<file path="config.mk">
export PLATFORM = ihp-sg13g2
export DESIGN_NAME = lcd_responder
export DESIGN_NICKNAME = d
export VERILOG_FILES = /design/src/rtl/lcd_pkg.sv /design/src/rtl/lcd_ddram.sv /design/src/rtl/lcd_responder.sv
export SDC_FILE = /design/constraint.sdc
export NUM_CORES = 1
export LEC_CHECK = 0
export BUFFER_PORTS_ARGS = -buffer_cell sg13g2_buf_2
export CAP_MARGIN = 15
export CORE_UTILIZATION = 35
export DETAILED_ROUTE_END_ITERATION = 7
export PLACE_DENSITY = 0.6
export SYNTH_ARGS = -nofsm -noshare
export SYNTH_HDL_FRONTEND = slang
export SYNTH_SLANG_ARGS = --single-unit
export TNS_END_PERCENT = 5
</file>
<file path="constraint.sdc">
create_clock -name clk -period 2.3 [get_ports clk]
set_input_delay 0.23 -clock clk [delete_from_list [all_inputs] [get_ports clk]]
set_output_delay 0.23 -clock clk [all_outputs]
set_load 0.02 [all_outputs]
</file>
<file path="src/rtl/lcd_pkg.sv">
// Shared definitions for the character-LCD responder: bus encodings,
// instruction opcodes and the controller state enumeration.
package lcd_pkg;

    // lcd_ctrl = {RS, RW}
    localparam logic [1:0] CtrlInstrWr  = 2'b00;
    localparam logic [1:0] CtrlStatusRd = 2'b01;
    localparam logic [1:0] CtrlDataWr   = 2'b10;
    localparam logic [1:0] CtrlDataRd   = 2'b11;

    // Instruction opcodes, matched as (byte & mask) == value
    localparam logic [7:0] OpClear     = 8'h01;
    localparam logic [7:0] OpHomeMask  = 8'hFE;
    localparam logic [7:0] OpHome      = 8'h02;
    localparam logic [7:0] OpEntryMask = 8'hFC;
    localparam logic [7:0] OpEntry     = 8'h04;
    localparam logic [7:0] OpSetAddr   = 8'h80;

    // Character written to every cell by a clear
    localparam logic [7:0] ClearFill = 8'h20;

    typedef enum logic [1:0] {
        StIdle,
        StClear,
        StExec
    } lcd_state_e;

    // Step an address one place in the entry direction, wrapping at both ends
    function automatic logic [6:0] step_addr(input logic [6:0] cur, input logic inc,
                                             input logic [6:0] last);
        if (inc) begin
            return (cur == last) ? 7'd0 : cur + 7'd1;
        end
        return (cur == 7'd0) ? last : cur - 7'd1;
    endfunction

endpackage

</file>
<file path="src/rtl/lcd_ddram.sv">
// Display data RAM: one synchronous write port, an asynchronous read port
// for the cursor and a registered read port for the display scanner.
module lcd_ddram #(
    parameter int unsigned DEPTH = 80
) (
    input  logic       clk,
    input  logic       rst_n,
    input  logic       we,
    input  logic [6:0] waddr,
    input  logic [7:0] wdata,
    input  logic [6:0] raddr,
    output logic [7:0] rdata,
    input  logic [6:0] disp_addr,
    output logic [7:0] disp_char
);
    localparam logic [7:0] DepthW = 8'(DEPTH);

    // Contents are deliberately not reset; a clear instruction initialises them.
    logic [7:0] mem [DEPTH];

    // Write port; out-of-range addresses are dropped
    always_ff @(posedge clk) begin
        if (we && ({1'b0, waddr} < DepthW)) begin
            mem[waddr] <= wdata;
        end
    end

    assign rdata = ({1'b0, raddr} < DepthW) ? mem[raddr] : 8'h00;

    // Registered scan port, one cycle of latency
    always_ff @(posedge clk or negedge rst_n) begin
        if (!rst_n) begin
            disp_char <= 8'h00;
        end else begin
            disp_char <= ({1'b0, disp_addr} < DepthW) ? mem[disp_addr] : 8'h00;
        end
    end

endmodule

</file>
<file path="src/rtl/lcd_responder.sv">
// Character-LCD bus responder: executes instructions and data accesses on the
// falling edge of a synchronised enable strobe and models the busy period.
module lcd_responder
    import lcd_pkg::*;
#(
    parameter int unsigned DEPTH        = 80,
    parameter int unsigned BUSY_CYCLES  = 37,
    parameter int unsigned CLEAR_CYCLES = 152
) (
    input  logic       clk,
    input  logic       rst_n,
    input  logic [7:0] lcd_data,
    input  logic [1:0] lcd_ctrl,
    input  logic       lcd_enable,
    output logic [7:0] lcd_rdata,
    output logic       busy,
    output logic       char_valid,
    output logic [7:0] char_data,
    output logic [6:0] cursor,
    input  logic [6:0] disp_addr,
    output logic [7:0] disp_char,
    output logic       err
);
    localparam logic [6:0]  LastAddr  = 7'(DEPTH - 1);
    localparam logic [7:0]  DepthW    = 8'(DEPTH);
    // EXEC holds busy for exactly the loaded count + 1 cycles
    localparam logic [15:0] BusyLoad  = 16'(BUSY_CYCLES - 1);
    localparam logic [15:0] ClearLoad = 16'(CLEAR_CYCLES - 1);

    lcd_state_e  state_q;
    logic [15:0] cnt_q;
    logic [6:0]  clr_addr_q;
    logic [6:0]  cursor_q;
    logic        inc_q;
    logic [1:0]  sync_q;
    logic        en_prev_q;
    logic        char_valid_q;
    logic [7:0]  char_data_q;
    logic [7:0]  rdata_q;
    logic        err_q;

    logic        fall;
    logic        is_status;
    logic        can_accept;
    logic        take;
    logic        reject;
    logic [6:0]  cursor_step;
    logic        ram_we;
    logic [6:0]  ram_waddr;
    logic [7:0]  ram_wdata;
    logic [7:0]  ram_rdata;

    // Enable synchroniser plus the flop used for falling-edge detection
    always_ff @(posedge clk or negedge rst_n) begin
        if (!rst_n) begin
            sync_q    <= 2'b00;
            en_prev_q <= 1'b0;
        end else begin
            sync_q    <= {sync_q[0], lcd_enable};
            en_prev_q <= sync_q[1];
        end
    end

    // Event qualification and RAM write-port steering
    always_comb begin
        fall      = en_prev_q & ~sync_q[1];
        is_status = (lcd_ctrl == CtrlStatusRd);
        // The last EXEC cycle (count at zero) may already accept new work
        can_accept  = (state_q == StIdle) || ((state_q == StExec) && (cnt_q == '0));
        take        = fall && can_accept && !is_status;
        reject      = fall && !can_accept && !is_status;
        cursor_step = step_addr(cursor_q, inc_q, LastAddr);
        ram_we      = (state_q == StClear) || (take && (lcd_ctrl == CtrlDataWr));
        ram_waddr   = (state_q == StClear) ? clr_addr_q : cursor_q;
        ram_wdata   = (state_q == StClear) ? ClearFill : lcd_data;
    end

    // Controller FSM with registered outputs
    always_ff @(posedge clk or negedge rst_n) begin
        if (!rst_n) begin
            state_q      <= StIdle;
            cnt_q        <= '0;
            clr_addr_q   <= '0;
            cursor_q     <= '0;
            inc_q        <= 1'b1;
            char_valid_q <= 1'b0;
            char_data_q  <= 8'h00;
            rdata_q      <= 8'h00;
            err_q        <= 1'b0;
        end else begin
            char_valid_q <= 1'b0;

            unique case (state_q)
                StClear: begin
                    if (clr_addr_q == LastAddr) begin
                        state_q <= StExec;
                        cnt_q   <= ClearLoad;
                    end else begin
                        clr_addr_q <= clr_addr_q + 7'd1;
                    end
                end
                StExec: begin
                    if (cnt_q == '0) begin
                        state_q <= StIdle;
                    end else begin
                        cnt_q <= cnt_q - 16'd1;
                    end
                end
                default: ;
            endcase

            // An accepted transaction overrides the default progression above
            if (take) begin
                state_q <= StExec;
                cnt_q   <= BusyLoad;
                unique case (lcd_ctrl)
                    CtrlDataWr: begin
                        char_valid_q <= 1'b1;
                        char_data_q  <= lcd_data;
                        cursor_q     <= cursor_step;
                    end
                    CtrlDataRd: begin
                        cursor_q <= cursor_step;
                    end
                    CtrlInstrWr: begin
                        if (lcd_data == OpClear) begin
                            state_q    <= StClear;
                            clr_addr_q <= '0;
                            cursor_q   <= '0;
                            inc_q      <= 1'b1;
                        end else if ((lcd_data & OpHomeMask) == OpHome) begin
                            cursor_q <= '0;
                        end else if ((lcd_data & OpEntryMask) == OpEntry) begin
                            inc_q <= lcd_data[1];
                        end else if ((lcd_data & OpSetAddr) != 8'h00) begin
                            cursor_q <= ({1'b0, lcd_data[6:0]} < DepthW) ? lcd_data[6:0] : 7'd0;
                        end
                    end
                    default: ;
                endcase
            end

            if (reject) begin
                err_q <= 1'b1;
            end

            unique case (lcd_ctrl)
                CtrlStatusRd: rdata_q <= {busy, cursor_q};
                CtrlDataRd:   rdata_q <= ram_rdata;
                default:      rdata_q <= 8'h00;
            endcase
        end
    end

    lcd_ddram #(
        .DEPTH(DEPTH)
    ) u_ddram (
        .clk      (clk),
        .rst_n    (rst_n),
        .we       (ram_we),
        .waddr    (ram_waddr),
        .wdata    (ram_wdata),
        .raddr    (cursor_q),
        .rdata    (ram_rdata),
        .disp_addr(disp_addr),
        .disp_char(disp_char)
    );

    assign busy       = (state_q != StIdle);
    assign char_valid = char_valid_q;
    assign char_data  = char_data_q;
    assign cursor     = cursor_q;
    assign lcd_rdata  = rdata_q;
    assign err        = err_q;

endmodule

</file>
<file path="ihp-sg13g2_excerpts/config.mk">
# Some lines of ihp-sg13g2/config.mk
# A value set with ?= is a default, which the design's own settings replace.
export DONT_USE_CELLS += \
sg13g2_lgcp_1 \
sg13g2_sighold \
sg13g2_slgcp_1 \
sg13g2_dfrbp_2
export MIN_ROUTING_LAYER    ?= Metal2
export MAX_ROUTING_LAYER    ?= Metal5
</file>
<file path="ihp-sg13g2_excerpts/tech.lef">
# Some lines of ihp-sg13g2/lef/sg13g2_tech.lef
LAYER Metal1
  TYPE ROUTING ;
  DIRECTION HORIZONTAL ;
  PITCH 0.42 ;
  WIDTH 0.16 ;
END Metal1
LAYER Metal2
  TYPE ROUTING ;
  DIRECTION VERTICAL ;
  PITCH 0.48 ;
  WIDTH 0.20 ;
END Metal2
LAYER Metal3
  TYPE ROUTING ;
  DIRECTION HORIZONTAL ;
  PITCH 0.42 ;
  WIDTH 0.20 ;
END Metal3
LAYER Metal4
  TYPE ROUTING ;
  DIRECTION VERTICAL ;
  PITCH 0.48 ;
  WIDTH 0.20 ;
END Metal4
LAYER Metal5
  TYPE ROUTING ;
  DIRECTION HORIZONTAL ;
  PITCH 0.42 ;
  WIDTH 0.20 ;
END Metal5
# Some lines of ihp-sg13g2/lef/sg13g2_stdcell.lef
SITE CoreSite
  CLASS CORE ;
  SIZE 0.48 BY 3.78 ;
END CoreSite
</file>
<file path="ihp-sg13g2_excerpts/setRC.tcl">
# Some lines of ihp-sg13g2/setRC.tcl
# Resistance in kohm and capacitance in pF, per um of wire. Final timing uses extracted values instead.
set_layer_rc -layer Metal2 -resistance 2.53519E-03 -capacitance 1.69121E-04
set_layer_rc -layer Metal3 -resistance 1.54329E-03 -capacitance 1.82832E-04
set_layer_rc -layer Metal4 -resistance 6.31424E-04 -capacitance 1.66454E-04
set_layer_rc -layer Metal5 -resistance 6.84051E-04 -capacitance 8.57431E-05
set_wire_rc -signal -resistance 2.07259E-03 -capacitance 1.73072E-04
set_wire_rc -clock -resistance 2.48603E-03 -capacitance 1.44812E-04
</file>
<file path="ihp-sg13g2_excerpts/cells.lib">
/* Parts of the Liberty data used for synthesis and timing (excerpt, values as in the source). It
   holds, for a selection of cell families, the type with the most instances after synthesis of run
   1. It also covers part of the worst setup path after synthesis of run 1. Some of that path's arcs
   have their delay table, with only the index points near the path's slews and loads. Of an arc's
   conditions, only those that set its delay on the path are kept. Further tables are examples, with
   their first few index points only. Other cells, attributes and tables are omitted. */
/* ihp-sg13g2/lib/sg13g2_stdcell_typ_1p20V_25C.lib */
library (sg13g2_stdcell_typ_1p20V_25C) {
  delay_model : table_lookup;
  capacitive_load_unit (1,pf);
  leakage_power_unit : "1pW";
  time_unit : "1ns";
  voltage_unit : "1V";
  nom_temperature : 25;
  nom_voltage : 1.2;
  operating_conditions (sg13g2_stdcell_typ_1p20V_25C) {
    process : 1;
    temperature : 25;
    voltage : 1.2;
  }
  power_lut_template (POWER_7x7ds1) {
    variable_1 : input_transition_time;
    variable_2 : total_output_net_capacitance;
  }
  lu_table_template (TIMING_DELAY_7x7ds1) {
    variable_1 : input_net_transition;
    variable_2 : total_output_net_capacitance;
  }
  power_lut_template (passive_POWER_7x1ds1) {
    variable_1 : input_transition_time;
  }
  cell (sg13g2_and2_2) {
    area : 10.8864;
    pin (X) {
      direction : "output";
      function : "(A*B)";
      max_capacitance : 0.6;
      timing () {
        related_pin : "B";
        timing_sense : positive_unate;
        timing_type : combinational;
        cell_fall (TIMING_DELAY_7x7ds1) {
          index_1 ("0.0186, 0.0966, 0.174");
          index_2 ("0.001, 0.0468");
          values ( \
            "0.074497, 0.139171", \
            "0.114146, 0.179688", \
            "0.142229, 0.209803" \
          );
        }
      }
    }
    pin (A) {
      direction : "input";
      capacitance : 0.00253864;
    }
    pin (B) {
      direction : "input";
      capacitance : 0.00255322;
    }
  }
  cell (sg13g2_buf_1) {
    area : 7.2576;
    cell_leakage_power : 110.317;
    pin (X) {
      direction : "output";
      function : "A";
      max_capacitance : 0.3;
    }
    pin (A) {
      direction : "input";
      capacitance : 0.00226339;
    }
  }
  cell (sg13g2_buf_8) {
    area : 23.5872;
    pin (X) {
      direction : "output";
      function : "A";
      max_capacitance : 2.4;
      timing () {
        related_pin : "A";
        timing_sense : positive_unate;
        timing_type : combinational;
        cell_fall (TIMING_DELAY_7x7ds1) {
          index_1 ("0.0186, 0.0966, 0.174");
          index_2 ("0.001, 0.1872");
          values ( \
            "0.0630408, 0.128584", \
            "0.100198, 0.166951", \
            "0.124937, 0.193854" \
          );
        }
      }
    }
    pin (A) {
      direction : "input";
      capacitance : 0.00856578;
    }
  }
  cell (sg13g2_dfrbpq_1) {
    area : 48.9888;
    cell_leakage_power : 510.516;
    pin (Q) {
      direction : "output";
      function : "IQ";
      max_capacitance : 0.3;
      timing () {
        related_pin : "CLK";
        timing_sense : non_unate;
        timing_type : rising_edge;
        cell_fall (TIMING_DELAY_7x7ds1) {
          index_1 ("0.0186, 0.0966, 0.174");
          index_2 ("0.001, 0.0234");
          values ( \
            "0.154285, 0.209118", \
            "0.191894, 0.246853", \
            "0.217177, 0.272107" \
          );
        }
      }
    }
    pin (CLK) {
      direction : "input";
      capacitance : 0.00276968;
      internal_power () {
        rise_power (passive_POWER_7x1ds1) {
          index_1 ("0.0186, 0.0966, 0.174");
          values ( \
            "0.0110468, 0.0106605, 0.0106869" \
          );
        }
      }
    }
    pin (D) {
      direction : "input";
      capacitance : 0.00141962;
    }
    pin (RESET_B) {
      direction : "input";
      capacitance : 0.00508666;
    }
    ff (IQ,IQN) {
      clear : "RESET_B'";
      clocked_on : "CLK";
      next_state : "D";
    }
  }
  cell (sg13g2_mux2_1) {
    area : 18.144;
    cell_leakage_power : 246.339;
    pin (X) {
      direction : "output";
      function : "(!S*A0)+(S*A1)";
      max_capacitance : 0.3;
      timing () {
        related_pin : "S";
        timing_sense : negative_unate;
        timing_type : combinational;
        when : "(A0 * !A1)";
        cell_fall (TIMING_DELAY_7x7ds1) {
          index_1 ("0.0186, 0.0966");
          index_2 ("0.001, 0.0234");
          values ( \
            "0.138607, 0.204684", \
            "0.171992, 0.237997" \
          );
        }
      }
      internal_power () {
        related_pin : "S";
        rise_power (POWER_7x7ds1) {
          index_1 ("0.0186, 0.0966");
          index_2 ("0.001, 0.0234, 0.039");
          values ( \
            "0.00907677, 0.00945737, 0.00948487", \
            "0.00898543, 0.00934673, 0.00940513" \
          );
        }
      }
    }
    pin (A0) {
      direction : "input";
      capacitance : 0.00278055;
    }
    pin (A1) {
      direction : "input";
      capacitance : 0.00288461;
    }
    pin (S) {
      direction : "input";
      capacitance : 0.00505031;
    }
  }
  cell (sg13g2_nand2_1) {
    area : 7.2576;
    cell_leakage_power : 81.2456;
    pin (Y) {
      direction : "output";
      function : "!(A*B)";
      max_capacitance : 0.3;
    }
    pin (A) {
      direction : "input";
      capacitance : 0.00288593;
    }
    pin (B) {
      direction : "input";
      capacitance : 0.00297812;
    }
  }
  cell (sg13g2_nand3_1) {
    area : 9.072;
    pin (Y) {
      direction : "output";
      function : "!(A*B*C)";
      max_capacitance : 0.3;
      timing () {
        related_pin : "A";
        timing_sense : negative_unate;
        timing_type : combinational;
        cell_fall (TIMING_DELAY_7x7ds1) {
          index_1 ("0.174, 0.3294");
          index_2 ("0.001, 0.0234");
          values ( \
            "0.0856332, 0.252329", \
            "0.108146, 0.311207" \
          );
        }
      }
    }
    pin (A) {
      direction : "input";
      capacitance : 0.00287977;
    }
    pin (B) {
      direction : "input";
      capacitance : 0.00300949;
    }
    pin (C) {
      direction : "input";
      capacitance : 0.00297917;
    }
  }
  cell (sg13g2_nor2_1) {
    area : 7.2576;
    cell_leakage_power : 82.9235;
    pin (Y) {
      direction : "output";
      function : "!(A+B)";
      max_capacitance : 0.3;
    }
    pin (A) {
      direction : "input";
      capacitance : 0.00304068;
    }
    pin (B) {
      direction : "input";
      capacitance : 0.00291906;
    }
  }
  cell (sg13g2_nor4_2) {
    area : 21.7728;
    pin (Y) {
      direction : "output";
      function : "!(A+B+C+D)";
      max_capacitance : 0.6;
      timing () {
        related_pin : "A";
        timing_sense : negative_unate;
        timing_type : combinational;
        cell_rise (TIMING_DELAY_7x7ds1) {
          index_1 ("0.0186, 0.0966");
          index_2 ("0.001, 0.0468");
          values ( \
            "0.111204, 0.386114", \
            "0.13666, 0.41212" \
          );
        }
      }
    }
    pin (A) {
      direction : "input";
      capacitance : 0.00575888;
    }
    pin (B) {
      direction : "input";
      capacitance : 0.00571716;
    }
    pin (C) {
      direction : "input";
      capacitance : 0.00567206;
    }
    pin (D) {
      direction : "input";
      capacitance : 0.00553397;
    }
  }
  cell (sg13g2_or3_1) {
    area : 12.7008;
    pin (X) {
      direction : "output";
      function : "(A+B+C)";
      max_capacitance : 0.3;
      timing () {
        related_pin : "A";
        timing_sense : positive_unate;
        timing_type : combinational;
        cell_fall (TIMING_DELAY_7x7ds1) {
          index_1 ("0.0186, 0.0966, 0.174");
          index_2 ("0.001, 0.0234, 0.039");
          values ( \
            "0.132965, 0.207909, 0.245782", \
            "0.159973, 0.235072, 0.273302", \
            "0.178827, 0.255109, 0.293378" \
          );
        }
      }
    }
    pin (A) {
      direction : "input";
      capacitance : 0.00259423;
    }
    pin (B) {
      direction : "input";
      capacitance : 0.00252763;
    }
    pin (C) {
      direction : "input";
      capacitance : 0.00240308;
    }
  }
}
</file>
### Cells and area after synthesis of run 1, for the excerpt's cell types

Cells by type
* mux2_1: number 724, area 13136.3 sq um
* dfrbpq_1: number 702, area 34390.1 sq um
* buf_1: number 189, area 1371.7 sq um
* nand2_1: number 122, area 885.4 sq um
* nor2_1: number 106, area 769.3 sq um
* nand3_1: number 40, area 362.9 sq um
* buf_8: number 10, area 235.9 sq um
* nor4_2: number 6, area 130.6 sq um
* or3_1: number 4, area 50.8 sq um
* and2_2: number 1, area 10.9 sq um
* other types (26): number 1009, area 19445.2 sq um
* total: number 2913, area 70789.1 sq um

### Cell delays on the worst setup path before layout of run 1

No wires, ideal clock.

* kind: register to register
* launch clock arrival: 0.0000 ns

Arcs
* dfrbpq_1: arc CLK to Q, edge in and out rise to fall, input transition 0.0000 ns, fanout 1, output load 0.0084 pF, cell delay 0.1635 ns, arrival at the output 0.1635 ns
* buf_8: arc A to X, edge in and out fall to fall, input transition 0.0358 ns, fanout 8, output load 0.0271 pF, cell delay 0.0805 ns, arrival at the output 0.2439 ns
* nor4_2: arc A to Y, edge in and out fall to rise, input transition 0.0263 ns, fanout 6, output load 0.0180 pF, cell delay 0.2160 ns, arrival at the output 0.4599 ns
* nand3_1: arc A to Y, edge in and out rise to fall, input transition 0.2110 ns, fanout 1, output load 0.0036 pF, cell delay 0.1109 ns, arrival at the output 0.5708 ns
* buf_4: arc A to X, edge in and out fall to fall, input transition 0.0858 ns, fanout 9, output load 0.0267 pF, cell delay 0.1127 ns, arrival at the output 0.6835 ns
* or3_1: arc A to X, edge in and out fall to fall, input transition 0.0370 ns, fanout 1, output load 0.0036 pF, cell delay 0.1479 ns, arrival at the output 0.8314 ns
* buf_4: arc A to X, edge in and out fall to fall, input transition 0.0362 ns, fanout 6, output load 0.0261 pF, cell delay 0.0884 ns, arrival at the output 0.9198 ns
* and2_2: arc B to X, edge in and out fall to fall, input transition 0.0352 ns, fanout 1, output load 0.0084 pF, cell delay 0.0934 ns, arrival at the output 1.0132 ns
* buf_8: arc A to X, edge in and out fall to fall, input transition 0.0295 ns, fanout 2, output load 0.0226 pF, cell delay 0.0759 ns, arrival at the output 1.0890 ns
* buf_16: arc A to X, edge in and out fall to fall, input transition 0.0244 ns, fanout 10, output load 0.0582 pF, cell delay 0.0761 ns, arrival at the output 1.1651 ns
* nor4_2: arc A to Y, edge in and out fall to rise, input transition 0.0270 ns, fanout 1, output load 0.0087 pF, cell delay 0.1602 ns, arrival at the output 1.3253 ns
* buf_8: arc A to X, edge in and out rise to rise, input transition 0.1370 ns, fanout 8, output load 0.0408 pF, cell delay 0.1226 ns, arrival at the output 1.4479 ns
* mux2_1: arc S to X, edge in and out rise to fall, input transition 0.0386 ns, fanout 1, output load 0.0014 pF, cell delay 0.1484 ns, arrival at the output 1.5963 ns

* data arrival time: 1.5963 ns
* data required time: 2.1777 ns
* slack: 0.5814 ns

==> impl_metrics.json, run 1 <==
{
  "status": "complete, but fails checks",
  "violations": "fanout limit",
  "final_common_cell": "mux2_1",
  "numPortBuffers": 53,
  "slew_violations": 0,
  "vias": 26000,
  "path_cells": "buf_2 > buf_1 > mux4_1 > nand2b_1 > o21ai_1 > nor4_1 > nor4_1 > buf_1 > a21oi_1",
  "worstPathArrival_ns": 2.42,
  "clk_pin_slew_ns": 0.02,
  "start_util_pct": 35.3,
  "finalHoldViolations": 0,
  "pwr_density_cell_nw_per_um2": 350,
  "r2r_cells": 9,
  "dpl.hpwl_um": 132000,
  "area_growth_pct": 15.1,
  "period_share_pct": 96.7,
  "postCtsSetupRepairBufs": 0,
  "cp_slowest_cell": "nor4_1",
  "place_inst": 3693,
  "tns_ns": 0,
  "synth_xor_area_share_pct": 0.0615,
  "finalCriticalPeriod_ns": 2.22,
  "gp_congestion": 0.551,
  "grt_max_degree": 17,
  "tightest_slew_ns": 0.600,
  "synthSimpleGateAreaFrac_pct": 6.52,
  "layout_common_cells": "mux2_1 (724), dfrbpq_1 (702), tiehi (640)",
  "use_metal4_pct": 0.449,
  "cap_violations": 0,
  "seq_area_um2": 34400,
  "drv_fanout": 1,
  "gr-usage-metal2_pct": 21.0,
  "io_pins": 54,
  "fin_cells": 3808,
  "sw_frac_of_total_pct": 15.4,
  "synth_warnings": 1,
  "final-setup-viol-count": 0,
  "ant_nets": 0,
  "finalWirelength_um": 175000,
  "syn-instance-count": 2913,
  "ys_seq_elements": 702,
  "postLayoutCoreUtil_pct": 40.6,
  "synth.distinct_cells": 36,
  "cts_tree": "built",
  "end_kind": "flip-flop",
  "nFillCells": 11600,
  "dr_wl_metal4_um": 6320,
  "cp.depth": 9,
  "p_switching_mw": 4.38,
  "min_path_type": "in2reg",
  "chipHeight_um": 485,
  "antenna_found_initial": 1,
  "n_antenna_cell": 0,
  "synth-compound-area-share_pct": 3.40,
  "cpPeakStageDelay_ns": 0.39,
  "drt_iter0_markers": 1508,
  "grt_pass1_wl_um": 244000,
  "rows": 118,
  "nNetsFinal": 3821,
  "use_metal3_pct": 16.7,
  "ys_seq_area_share_pct": 48.6,
  "pwr-share-seq_pct": 58.0,
  "clkPwrFrac_pct": 38.5,
  "dieArea_um2": 235000,
  "place_area_um2": 76300,
  "synth_comb_area_leader": "multiplexers",
  "globalRouteTotalUtil_pct": 9.46,
  "hold_depth": 2,
  "cts_max_level": 4,
  "synth_mux_area_share_pct": 36.1,
  "crit_type": "reg2reg",
  "worst-path-max-fanout": 7,
  "grt_busiest_layer": "Metal2",
  "wl_metal2_um": 83300,
  "rsz0062_at_grt": "false",
  "overflow": 0,
  "fmax_mhz": 450,
  "cts_buffer_depth": 3,
  "crit_required_ns": 2.49,
  "viasPerCell": 6.84,
  "yosys_most_used_dff": "dfrbpq_1",
  "critPathTopFamily": "simple AND/OR/NAND/NOR gates",
  "p_comb_share_pct": 3.5,
  "final_cell_area_um2": 81500,
  "syn_area_per_cell_um2": 24.3,
  "syn_area_um2": 70800,
  "final_layout_size_suffix_gt1_share_pct": 9.85,
  "ir_drop_mv": 15.4,
  "slew_headroom_pct": 76.1,
  "internal-power_mw": 24.1,
  "multi_input_area_um2": 32600,
  "drc": 0,
  "num_tap_cells": 0,
  "cts_root_buf": "buf_16",
  "wl_per_cell_um": 46.0,
  "clock_skew_ns": 0.0102,
  "wl_metal3_um": 85200,
  "die_w_um": 485,
  "startpoint_type": "flip-flop",
  "clkSinkCount": 702,
  "p_leak_nw": 7950,
  "core_area_um2": 200000,
  "clkLatencyLatePin_ns": 0.36,
  "grt_pass1_vias": 27300,
  "cts_made_buffers": 105,
  "crit_buf_inv": 3,
  "drt_first_pass_iters": 5
}
==> final timing paths <==
kind | startpoint | endpoint | slack, ns
max | cursor[0] | lcd_rdata[5] | 0.08
min | lcd_data[1] | char_data[1] | 0.11
max reg2reg | cursor[0] | lcd_rdata[5] | 0.08
min reg2reg | sync_q[0] | sync_q[1] | 0.20
max in group asynchronous | rst_n | char_data[5] | 1.48
min in group asynchronous | rst_n | lcd_rdata[2] | 0.26
==> final cells by class <==
class                      instances  area share [%]
multi-input combinational       1813            40.0
inverter                          28           0.187
clock inverter                     1         0.00891
tie                              640            5.70
sequential                       702            42.2
clock buffer                     113            6.29
timing repair buffer             511            5.57
==> synth_stat cells (8+ instances only) <==
| cell | n | area (um2) |
|---|---|---|
| buf_2 | 89 | 807 |
| buf_8 | 10 | 236 |
| and3_1 | 11 | 140 |
| mux2_1 | 724 | 13100 |
| nand3_1 | 40 | 363 |
| dfrbpq_1 | 702 | 34400 |
| o21ai_1 | 98 | 889 |
| nor3_2 | 8 | 131 |
| nor2_1 | 106 | 769 |
| a21oi_1 | 74 | 671 |
| mux4_1 | 325 | 12400 |
| nand4_1 | 14 | 152 |
| nor2b_1 | 20 | 181 |
| buf_1 | 189 | 1370 |
| nand2_1 | 122 | 885 |
| nor3_1 | 42 | 381 |
| or2_1 | 10 | 90.7 |
| a21o_1 | 9 | 114 |
| a22oi_1 | 41 | 445 |
| nor4_1 | 13 | 142 |
| a221oi_1 | 17 | 247 |
| and2_1 | 38 | 345 |
| buf_4 | 79 | 1150 |
| inv_1 | 28 | 152 |
| nand2b_1 | 68 | 617 |
==> per-stage QoR <==
stage | hold WS, ns | power [mW] | setup slack [ns]
floorplan | 0.184 | 17.3 | 0.581
global placement | 0.191 | 17.6 | 0.102
detailed placement | 0.188 | 17.6 | 0.0872
CTS | 0.0330 | 28.5 | 0.0929
global route | 0.0362 | 29.0 | 0.0168
finish | 0.108 | 28.5 | 0.0754
==> registers in the layout, summed over array words and instances, names as in the netlist <==
register,count
char_data,8
char_valid,1
clr_addr_q,7
cnt_q,16
cursor,7
en_prev_q,1
err,1
inc_q,1
lcd_rdata,8
state_q,2
sync_q,2
u_ddram.disp_char,8
u_ddram.mem,640
==> cell families (layout without fill, tap and decap cells) <==
logic type	after synthesis	in the layout
multiplexers	1049	1049
flip-flops	702	702
other	1	640
AND/OR/NAND/NOR	519	519
XOR/XNOR	3	3
AO/OA/AOI/OAI	242	242
buffers and inverters	397	653
==> power groups by stage <==
stage	clock network (mW)	logic (mW)	registers, mW
floorplan	0	0.679	16.7
global placement	0	0.970	16.7
detailed placement	0	0.971	16.7
CTS	11.0	0.974	16.5
global route	11.4	1.06	16.5
finish	11.0	0.991	16.5
==> repair_timing <==
action                                  CTS  global route
endpoints found under the setup margin    0             1
hold buffers                              1             0
hold endpoints to repair                  1             0
gates resized for setup                   0             1
==> per-layer routing <==
layer / vias to the layer above / part of all wire (%)
Metal1: 12900 / -
Metal2: 12500 / 48
Metal3: 655 / 49
Metal4: 14 / 3.6
Metal5: - / 0.22
(Power assumes the default switching activity.)
==> run 2, diff against run 1 <==
--- a/config.mk
+++ b/config.mk
@@ -7,9 +7,9 @@
 export LEC_CHECK = 0
 export BUFFER_PORTS_ARGS = -buffer_cell sg13g2_buf_2
 export CAP_MARGIN = 15
-export CORE_UTILIZATION = 35
+export CORE_UTILIZATION = 40
 export DETAILED_ROUTE_END_ITERATION = 7
-export PLACE_DENSITY = 0.6
+export PLACE_DENSITY = 0.66
 export SYNTH_ARGS = -nofsm -noshare
 export SYNTH_HDL_FRONTEND = slang
 export SYNTH_SLANG_ARGS = --single-unit
==> run 2 against run 1 <==
Against the previous run:
- sequential power about the same
- the flow still finishes with violations (fanout limit)
- cell area about the same
- total power hardly changed
- die area is 12% lower
- cell count hardly changed
- flip-flop and latch count unchanged
- wire length decreased by 3.8%
- via count increased by 0.47%
- highest routed layer unchanged
- hold slack lost 0.0042 ns
- combinational power decreased by 0.6%
==> impl_metrics.json, run 2 (same netlist as run 1, synthesis figures left out) <==
{
  "drt_first_pass_iters": 7,
  "finalCriticalPeriod_ns": 2.13,
  "timing.rr.end": "lcd_rdata[7]",
  "start_util_pct": 40.5,
  "finalHoldViolations": 0,
  "io_pins": 54,
  "startpoint": "cursor[2]",
  "nFillCells": 9597,
  "end_kind": "flip-flop",
  "worstPathArrival_ns": 2.33,
  "largestRegisters": "u_ddram.mem (640), cnt_q (16)",
  "grt_max_degree": 17,
  "overflow": 0,
  "postCtsSetupRepairBufs": 0,
  "status": "complete, but fails checks",
  "dieArea_um2": 208000,
  "violations": "fanout limit",
  "clkLatencyLatePin_ns": 0.36,
  "clock_skew_ns": 0.0126,
  "min_path_type": "in2reg",
  "cts_root_buf": "buf_16",
  "chipHeight_um": 456,
  "largest_reg_flops": 640,
  "pwr_density_cell_nw_per_um2": 350,
  "startpoint_type": "flip-flop",
  "tightest_slew_ns": 0.693,
  "drv_fanout": 1,
  "globalRouteTotalUtil_pct": 10.3,
  "area_growth_pct": 15.0,
  "ir_drop_mv": 5.90,
  "rows": 110,
  "hold_depth": 2,
  "hold_end": "char_data[3]",
  "slew_violations": 0,
  "core_area_um2": 175000,
  "die_w_um": 456,
  "tns_ns": 0,
  "grt_pass1_wl_um": 238000,
  "cts_made_buffers": 105,
  "dpl.hpwl_um": 128000,
  "finalWirelength_um": 169000,
  "slew_headroom_pct": 72.4,
  "n_antenna_cell": 0,
  "r2r_start": "cursor[2]",
  "ant_nets": 0,
  "cts_max_level": 4,
  "hold_ws_ns": 0.104,
  "drc": 0,
  "fmax_mhz": 470,
  "clk_pin_slew_ns": 0.03,
  "period_share_pct": 92.4,
  "cts_buffer_depth": 3,
  "cap_violations": 0,
  "antenna_found_initial": 0,
  "grt_pass1_vias": 27200,
  "r2r_cells": 9,
  "final_layout_size_suffix_gt1_share_pct": 9.59,
  "num_tap_cells": 0,
  "p_leak_nw": 6350,
  "drt_iter0_markers": 1559,
  "nNetsFinal": 3820,
  "viasPerCell": 6.87,
  "wl_per_cell_um": 44.3,
  "regToRegSetupSlack_ns": 0.17,
  "rsz0062_at_grt": "false",
  "worst-path-max-fanout": 8,
  "clkSinkCount": 702,
  "min_from": "lcd_data[3]",
  "layout_common_cells": "mux2_1 (724), dfrbpq_1 (702), tiehi (640)",
  "final_common_cell": "mux2_1",
  "vias": 26200,
  "gp_congestion": 0.524,
  "final-setup-viol-count": 0,
  "crit_type": "reg2reg",
  "regMostFlops": "u_ddram.mem",
  "crit_required_ns": 2.50,
  "cts_tree": "built",
  "numPortBuffers": 53
}
run 2: worst max-delay path by stage:
| stage | to | slack (ns) | cells after the start |
|---|---|---|---|
| 3_3_place_gp | u_ddram.disp_char[2] | 0.19 | 11 |
| 3_5_place_dp | u_ddram.disp_char[2] | 0.17 | 11 |
| 6_report | lcd_rdata[7] | 0.17 | 9 |
| 2_1_floorplan | u_ddram.mem[54][0] | 0.58 | 12 |
| 4_1_cts | lcd_rdata[7] | 0.16 | 8 |
| 5_1_grt | lcd_rdata[7] | 0.04 | 8 |
run 2: power by group:
group | internal (mW) | switching (mW) | total, mW
registers | 16.5 | 0.00641 | 16.5
logic | 0.439 | 0.545 | 0.985
clock network | 7.13 | 3.82 | 11.0
total | 24.1 | 4.37 | 28.5
run 2: routing by layer:
metal | vias to the layer above | global-route usage [%] | wire [um]
Metal3 | 653 | 18.0 | 81300
Metal4 | 35 | 0.431 | 6060
Metal2 | 12600 | 23.0 | 80300
Metal1 | 12900 | - | -
Metal5 | - | 0.158 | 846
run 2: layout make-up:
| class | count | area [um2] | share of cell area [%] |
|---|---|---|---|
| clock inverters | 1 | 7.26 | 0.00892 |
| tie cells | 640 | 4640 | 5.71 |
| inverters | 28 | 152 | 0.187 |
| flip-flops and latches | 702 | 34400 | 42.2 |
| clock buffers | 113 | 5130 | 6.30 |
| multi-input cells | 1813 | 32600 | 40.0 |
| repair buffers | 510 | 4490 | 5.52 |
run 2: through the flow:
stage          area, um2  power (mW)  utilization (%)  instances  worst slack [ns]
6_report           81400        28.5             46.6       3807             0.174
5_1_grt            81400        29.0             46.6       3807            0.0360
4_1_cts            81400        28.4             46.6       3807             0.160
3_5_place_dp       76300        17.6             43.7       3692             0.169
3_3_place_gp       76300        17.6             43.7       3692             0.188
2_1_floorplan      75400        17.3                -       3552             0.581
run 2: critical path, stage by stage, from the launching register on:
cell,delay [ns]
dfrbpq_1,0.33
buf_2,0.20
buf_8,0.13
buf_4,0.15
buf_2,0.18
buf_8,0.13
mux4_1,0.24
mux4_1,0.26
o21ai_1,0.19
a22oi_1,0.15
run 2: repair_timing:
item	in CTS	in global routing
resized for setup	0	0
hold buffers	1	0
hold endpoints to repair	1	0
